**src/rtl/mux_arr_pkg.sv**
```systemverilog
// Shared types and the select decoder for the pipelined channel mux / OR-reducer.
package mux_arr_pkg;

    typedef enum logic {
        MODE_MUX = 1'b0,
        MODE_OR  = 1'b1
    } mux_mode_e;

    // Widest channel count the decoder supports; callers size-cast down to N_CH.
    localparam int MAX_CH = 64;

    function automatic logic [MAX_CH-1:0] onehot_dec(input int unsigned sel, input int unsigned n);
        logic [MAX_CH-1:0] gate;
        gate = '0;
        if (sel < n && sel < MAX_CH) begin
            gate[sel] = 1'b1;
        end
        return gate;
    endfunction

endpackage

```
**src/rtl/mux_arr_logic_pipe_and_or.sv**
```systemverilog
// Combinational AND-OR reducer: ORs together every channel whose gate bit is set.
module and_or_gate_arr #(
    parameter int N_CH = 4,
    parameter int W    = 2
) (
    input  logic [N_CH-1:0]        gate,
    input  logic [N_CH-1:0][W-1:0] data,
    output logic [W-1:0]           y
);

    // NOTE: always_comb targets get a default before any conditional/loop update so no latch is inferred.
    always_comb begin
        y = '0;
        for (int i = 0; i < N_CH; i++) begin
            y = y | (data[i] & {W{gate[i]}});
        end
    end

endmodule

```
**src/rtl/mux_arr_logic_pipe.sv**
```systemverilog
// Two-stage valid/ready pipeline: S1 captures data and a gate vector, S2 captures the reduced result.
module mux_arr_logic_pipe
    import mux_arr_pkg::*;
#(
    parameter  int N_CH  = 4,
    parameter  int W     = 2,
    localparam int SEL_W = $clog2(N_CH)
) (
    input  logic                   clk,
    input  logic                   rst,
    input  logic                   in_valid,
    output logic                   in_ready,
    input  logic [N_CH-1:0][W-1:0] in_data,
    input  logic [SEL_W-1:0]       in_sel,
    input  logic                   in_mode,
    output logic                   out_valid,
    input  logic                   out_ready,
    output logic [W-1:0]           out_data,
    output logic                   out_any,
    output logic                   out_err
);

    logic                   s1_valid_q, s1_valid_d;
    logic [N_CH-1:0][W-1:0] s1_data_q, s1_data_d;
    logic [N_CH-1:0]        s1_gate_q, s1_gate_d;
    logic                   s1_err_q, s1_err_d;
    mux_mode_e              s1_mode_q, s1_mode_d;

    logic                   out_valid_q, out_valid_d;
    logic [W-1:0]           out_data_q, out_data_d;
    logic                   out_any_q, out_any_d;
    logic                   out_err_q, out_err_d;

    logic                   s1_ready, s2_ready;
    logic [W-1:0]           reduced;
    mux_mode_e              mode;

    assign mode     = mux_mode_e'(in_mode);
    assign s2_ready = !out_valid_q || out_ready;
    assign s1_ready = !s1_valid_q || s2_ready;
    assign in_ready = s1_ready;

    always_comb begin
        s1_valid_d = s1_valid_q;
        s1_data_d  = s1_data_q;
        s1_gate_d  = s1_gate_q;
        s1_err_d   = s1_err_q;
        s1_mode_d  = s1_mode_q;
        if (s1_ready) begin
            s1_valid_d = in_valid;
            if (in_valid) begin
                s1_data_d = in_data;
                s1_mode_d = mode;
                if (mode == MODE_OR) begin
                    s1_gate_d = '1;
                    s1_err_d  = 1'b0;
                end else begin
                    // An out-of-range select decodes to an all-zero gate, forcing a zero result.
                    s1_gate_d = N_CH'(onehot_dec(32'(in_sel), N_CH));
                    s1_err_d  = int'(in_sel) >= N_CH;
                end
            end
        end
    end

    and_or_gate_arr #(
        .N_CH (N_CH),
        .W    (W)
    ) u_and_or (
        .gate (s1_gate_q),
        .data (s1_data_q),
        .y    (reduced)
    );

    always_comb begin
        out_valid_d = out_valid_q;
        out_data_d  = out_data_q;
        out_any_d   = out_any_q;
        out_err_d   = out_err_q;
        if (s2_ready) begin
            out_valid_d = s1_valid_q;
            if (s1_valid_q) begin
                out_data_d = reduced;
                out_any_d  = |reduced;
                out_err_d  = s1_err_q && (s1_mode_q == MODE_MUX);
            end
        end
    end

    // NOTE: sequential state uses non-blocking assignments so every flop samples pre-edge values.
    always_ff @(posedge clk or posedge rst) begin
        if (rst) begin
            s1_valid_q  <= 1'b0;
            s1_data_q   <= '0;
            s1_gate_q   <= '0;
            s1_err_q    <= 1'b0;
            s1_mode_q   <= MODE_MUX;
            out_valid_q <= 1'b0;
            out_data_q  <= '0;
            out_any_q   <= 1'b0;
            out_err_q   <= 1'b0;
        end else begin
            s1_valid_q  <= s1_valid_d;
            s1_data_q   <= s1_data_d;
            s1_gate_q   <= s1_gate_d;
            s1_err_q    <= s1_err_d;
            s1_mode_q   <= s1_mode_d;
            out_valid_q <= out_valid_d;
            out_data_q  <= out_data_d;
            out_any_q   <= out_any_d;
            out_err_q   <= out_err_d;
        end
    end

    assign out_valid = out_valid_q;
    assign out_data  = out_data_q;
    assign out_any   = out_any_q;
    assign out_err   = out_err_q;

endmodule

```
**config.mk**
```make
export PLATFORM = ihp-sg13g2
export DESIGN_NAME = mux_arr_logic_pipe
export DESIGN_NICKNAME = d
export VERILOG_FILES = /design/src/rtl/mux_arr_pkg.sv /design/src/rtl/mux_arr_logic_pipe_and_or.sv /design/src/rtl/mux_arr_logic_pipe.sv
export SDC_FILE = /design/constraint.sdc
export NUM_CORES = 1
export LEC_CHECK = 0
export ABC_AREA = 1
export CAP_MARGIN = 20
export CORE_AREA = 20 20 83 86
export DETAILED_ROUTE_END_ITERATION = 8
export DIE_AREA = 0 0 103 106
export DONT_BUFFER_PORTS = 1
export PLACE_DENSITY_LB_ADDON = 0.3
export SYNTH_ARGS = -nofsm -noshare
export SYNTH_HDL_FRONTEND = slang
export SYNTH_SLANG_ARGS = --single-unit
```
**constraint.sdc**
```tcl
create_clock -name clk -period 0.8 [get_ports clk]
set_input_delay 0.08 -clock clk [delete_from_list [all_inputs] [get_ports clk]]
set_output_delay 0.08 -clock clk [all_outputs]
set_load 0.03 [all_outputs]
```
Word-level counts from Yosys, hierarchy flattened
Cells that the tools add are included.
- flip-flop bits (word level): 17
- input bits: 15
- output and inout port bits: 6
- word-level logic and storage cells: 29
- $lt $le $gt $ge: 2
- mux-type cells: 3
- bitwise logic cells: 7
- reduce and logical (&&, ||, !) cells: 8
- operators by type and width (kind ; count):
    2-bit AND ; 4
    2-bit by 7-bit less-than comparator with 1-bit output, second input constant ; 1
    2-bit OR ; 3
    4-bit 2-to-1 mux ; 1
    2-bit AND reduction ; 2
    1-bit demux with 2-bit select ; 1
    2-bit by 1-bit greater-or-equal comparator with 1-bit output, second input constant ; 1
    1-bit logical NOT ; 2
    1-bit logical OR ; 2
    2-bit OR reduction ; 1
    1-bit logical AND ; 1
    1-bit 2-to-1 mux ; 1

Depth between registers and ports, before layout
- depth after elaboration: 5
- depth in mapped cells: 6
- depth with buffers taken out: 6

Hierarchy
From an unflattened synthesis, not the netlist that was laid out.
- cell total of the unflattened synthesis: 105
- area, all modules: 1629.3 um2
- by module, submodules not included (module ; times used ; cells an instance ; area an instance (um2) ; sequential area each (um2)):
    mux_arr_logic_pipe ; 1 ; 87 ; 1458.8 ; 832.8
    and_or_gate_arr ; 1 ; 18 ; 170.6 ; 0.0

Worst setup path before layout
Ideal clock, no wire load.
- path type: reg-to-reg
- start: register out_valid_q (netlist: out_valid)
- end: register s1_gate_q[1]
- setup time: 0.127 ns
- arrival time: 0.959 ns
- required time: 0.673 ns
- path slack: -0.286 ns
- stages on the path, launching flop included: 6
- path buffers: 1
- clock period less this slack: 1.086 ns
- path through: dfrbpq_1 nand3_1 nand2_2 buf_8 nand2_2 o21ai_1
- cells in the longest elaborated chain, start to end: 4
- ends and longest elaborated chain (item ; line ; text):
    start: declaration ; mux_arr_logic_pipe.sv:29 ; logic out_valid_q, out_valid_d;
    start signal: assignment ; mux_arr_logic_pipe.sv:108 ; out_valid_q <= out_valid_d;
    1-bit logical NOT ; mux_arr_logic_pipe.sv:39 ; assign s2_ready = !out_valid_q || out_ready;
    1-bit logical OR ; mux_arr_logic_pipe.sv:39 ;
    1-bit logical OR ; mux_arr_logic_pipe.sv:40 ; assign s1_ready = !s1_valid_q || s2_ready;
    named net in_ready ; mux_arr_logic_pipe.sv:12 ; output logic in_ready,
    2-bit AND reduction (no line) ; - ;
    end signal: assignment ; mux_arr_logic_pipe.sv:105 ; s1_gate_q <= s1_gate_d;
    end: declaration ; mux_arr_logic_pipe.sv:25 ; logic [N_CH-1:0] s1_gate_q, s1_gate_d;
The timed path passes the listed nets, and every way through them passes these cells.
A chain may end at the register's enable or synchronous reset.

Final worst setup path
- start: register out_valid_q (netlist: out_valid)
- end: register s1_gate_q[3]
- cells in the longest elaborated chain, start to end: 4
- ends and longest elaborated chain (item ; line):
    1-bit logical NOT ; mux_arr_logic_pipe.sv:39
    1-bit logical OR ; mux_arr_logic_pipe.sv:39
    1-bit logical OR ; mux_arr_logic_pipe.sv:40
    2-bit AND reduction (no line) ; -
No other way between the ends.

==> run metrics <==
CP required around 0.86 ns; Max transition margin 93.2%; Initial Utilization between 30% and 40%; # port buffers 0; Most common cell on crit path nand2_2; CP peak stage delay 0.21 ns; gr usage total under 10%; TritonCTS clock tree built; RePlAce Congestion 0.494; antenna-violating nets left 0; CP top delay family simple AND/OR/NAND/NOR gates; CP bufs+invs 1; die height 106 um; DRC 0; per-cell routed wire length 21.2 um; final hold vios 0; Commonest cells post-synth 24 x nand2_1, 17 x dfrbpq_1, 14 x o21ai_1; CP Class reg2reg; row count 16; max-fanout violation count 0; Slew @ Worst Pin around 0.17 ns; Leak about 0.14 uW; fin crit share 94.9%; first-pass GRT wire length between 3 and 4 mm; initial antenna violation count 0; total gr overflow 0; CTS buffer count 5; I/O pin count 21; Post-Syn Nets 105; PD cells around 1200 nW/um^2; max-cap violations 0; #FFs+latches synth 17; arrival time at the worst endpoint 0.82 ns; CP Capture Type flop; Critical Path End s1_gate_q[3]; r2r startpoint out_valid; Max Freq 1320 MHz; Iter 0 DRT Violations 20; vias in the first global route 578; Synth Cell Area 1450 um^2; largest area contributor in the netlist dfrbpq_1; slowest CP cell dfrbpq_2; setup TNS 0 ns; largest cells by area after synthesis dfrbpq_1 58%, nand2_1 12%, o21ai_1 8.8%; DRT Pass-1 Iters 4; RSZ-0062 raised after global routing true; Warnings, synthesis 1; CP max FO 7; Top FF cell, synth dfrbpq_1; dpl hpwl 1.86 mm; largest net degree at the start of global routing 9; via/cell ratio 5.25; R2R Setup Slk 0.04 ns; H-tree depth 2; syn_area_per_cell 16.1 um^2; CTS sink cnt 17; Tmin final 0.760 ns; post-synthesis cell count 90; CP Cell Sequence nand3_1 -> nand2_2 -> buf_8 -> nand2_2 -> o21ai_1; number of nets in the layout 126; wirelength, routed 2.37 mm; placed cell area 1500 um^2; Stages on worst setup path 5; ANT cells 0; crit start category flop; worst reg-to-reg path cell count 5; Final Cell Area 1720 um^2; CTS Buffer Depth 2; tap cells 0; outcome finished clean; Die W a little over 100 um; Clock Root Buffer buf_2; CP Launch Point out_valid; top-area cell type share of the netlist area 57.6%; Hold/Removal Path Class in2reg; area of the die 10900 um^2; R2R Path End s1_gate_q[3]; Peak supply drop about 13 mV; Core Area 3770 um^2; most common cell in the synthesized netlist nand2_1; Area Overhead vs Synth 18.8%; clock-pin slew of the registers on the worst-case setup and hold paths 0.05 ns; fraction of final layout cells sized beyond drive strength 1 22.3%; Final Max Tran Viols 0; DR vias 588; # setup viols final 0; synth unique cells 13; Max Clock Skew 0.00558 ns; Clk Latency, worst-skew pair around 0.19 ns; post-synthesis sequential area ratio 57.6%
==> worst min path at each step <==
stage               startpoint            to  slack [ns]  cells after the start
floorplan           in_data[1]  s1_data_q[1]        0.19                      2
finish              in_data[3]  s1_data_q[3]       0.007                      2
global placement    in_data[1]  s1_data_q[1]        0.19                      2
detailed placement  in_data[1]  s1_data_q[1]        0.20                      2
global route        in_data[3]  s1_data_q[3]       0.004                      2
CTS                 in_data[0]  s1_data_q[0]       0.001                      2
==> registers in the layout (all words and copies together) (netlist names) <==
name and count:
out_valid 1, s1_valid_q 1, out_data 2, out_any 1, s1_data_q 8, s1_gate_q 4
==> logic make-up after synthesis <==
group | Yosys count | synth area share [%]
AO/OA/AOI/OAI | 20 | 12.8
buffers and inverters | 17 | 9.41
AND/OR/NAND/NOR | 35 | 19.7
other | 1 | 0.502
flip-flops | 17 | 57.6
==> what timing repair did <==
item | CTS | global route
gates resized for setup | 0 | 5
endpoints found under the hold margin | 6 | 3
setup buffers | 0 | 2
hold buffers | 6 | 2
setup endpoints to repair | 0 | 11
==> final cells by class <==
cell class	instances	area (um^2)
clock inverters	3	16.3
fillers	242	2060
clock buffers	5	45.4
repair buffers	17	250
flip-flops and latches	17	836
inverters	14	81.6
tie cells	1	7.26
multi-input cells	55	481
==> through the flow <==
stage / total power, uW / worst slack [ns] / util (%) / std cells / hold slack [ns]
CTS: 2040 / 0.0228 / 43.9 / 108 / 0.00128
global placement: 1680 / 0.0665 / 39.7 / 94 / 0.192
finish: 2040 / 0.0405 / 45.5 / 112 / 0.00711
floorplan: 1620 / -0.220 / - / 90 / 0.190
detailed placement: 1690 / 0.0529 / 39.7 / 94 / 0.195
global route: 2120 / -0.0237 / 45.5 / 112 / 0.00363
==> layer usage <==
layer | share of wire, % | GRT usage [%] | routed length, um
Metal2 | 52 | 8.37 | 1240
Metal3 | 48 | 5.30 | 1130
Metal4 | 0.29 | 0 | 7
Metal5 | 0 | 0 | 0
==> placed cells by master, fill, tap and decap left out <==
master          n
a21oi_1         5
nand2_2        11
nor2_1          2
o21ai_1        14
dlygate4sd3_1   8
inv_4           1
inv_1          16
nand2_1        21
dfrbpq_2        2
nand3_1         1
buf_2           8
tielo           1
dfrbpq_1       15
a21o_1          1
buf_1           3
buf_8           3
==> power breakdown <==
part,switching [uW],internal [uW]
Clock,194,135
Sequential,120,1330
Combinational,135,124
Power figures use the tool's default switching activity.
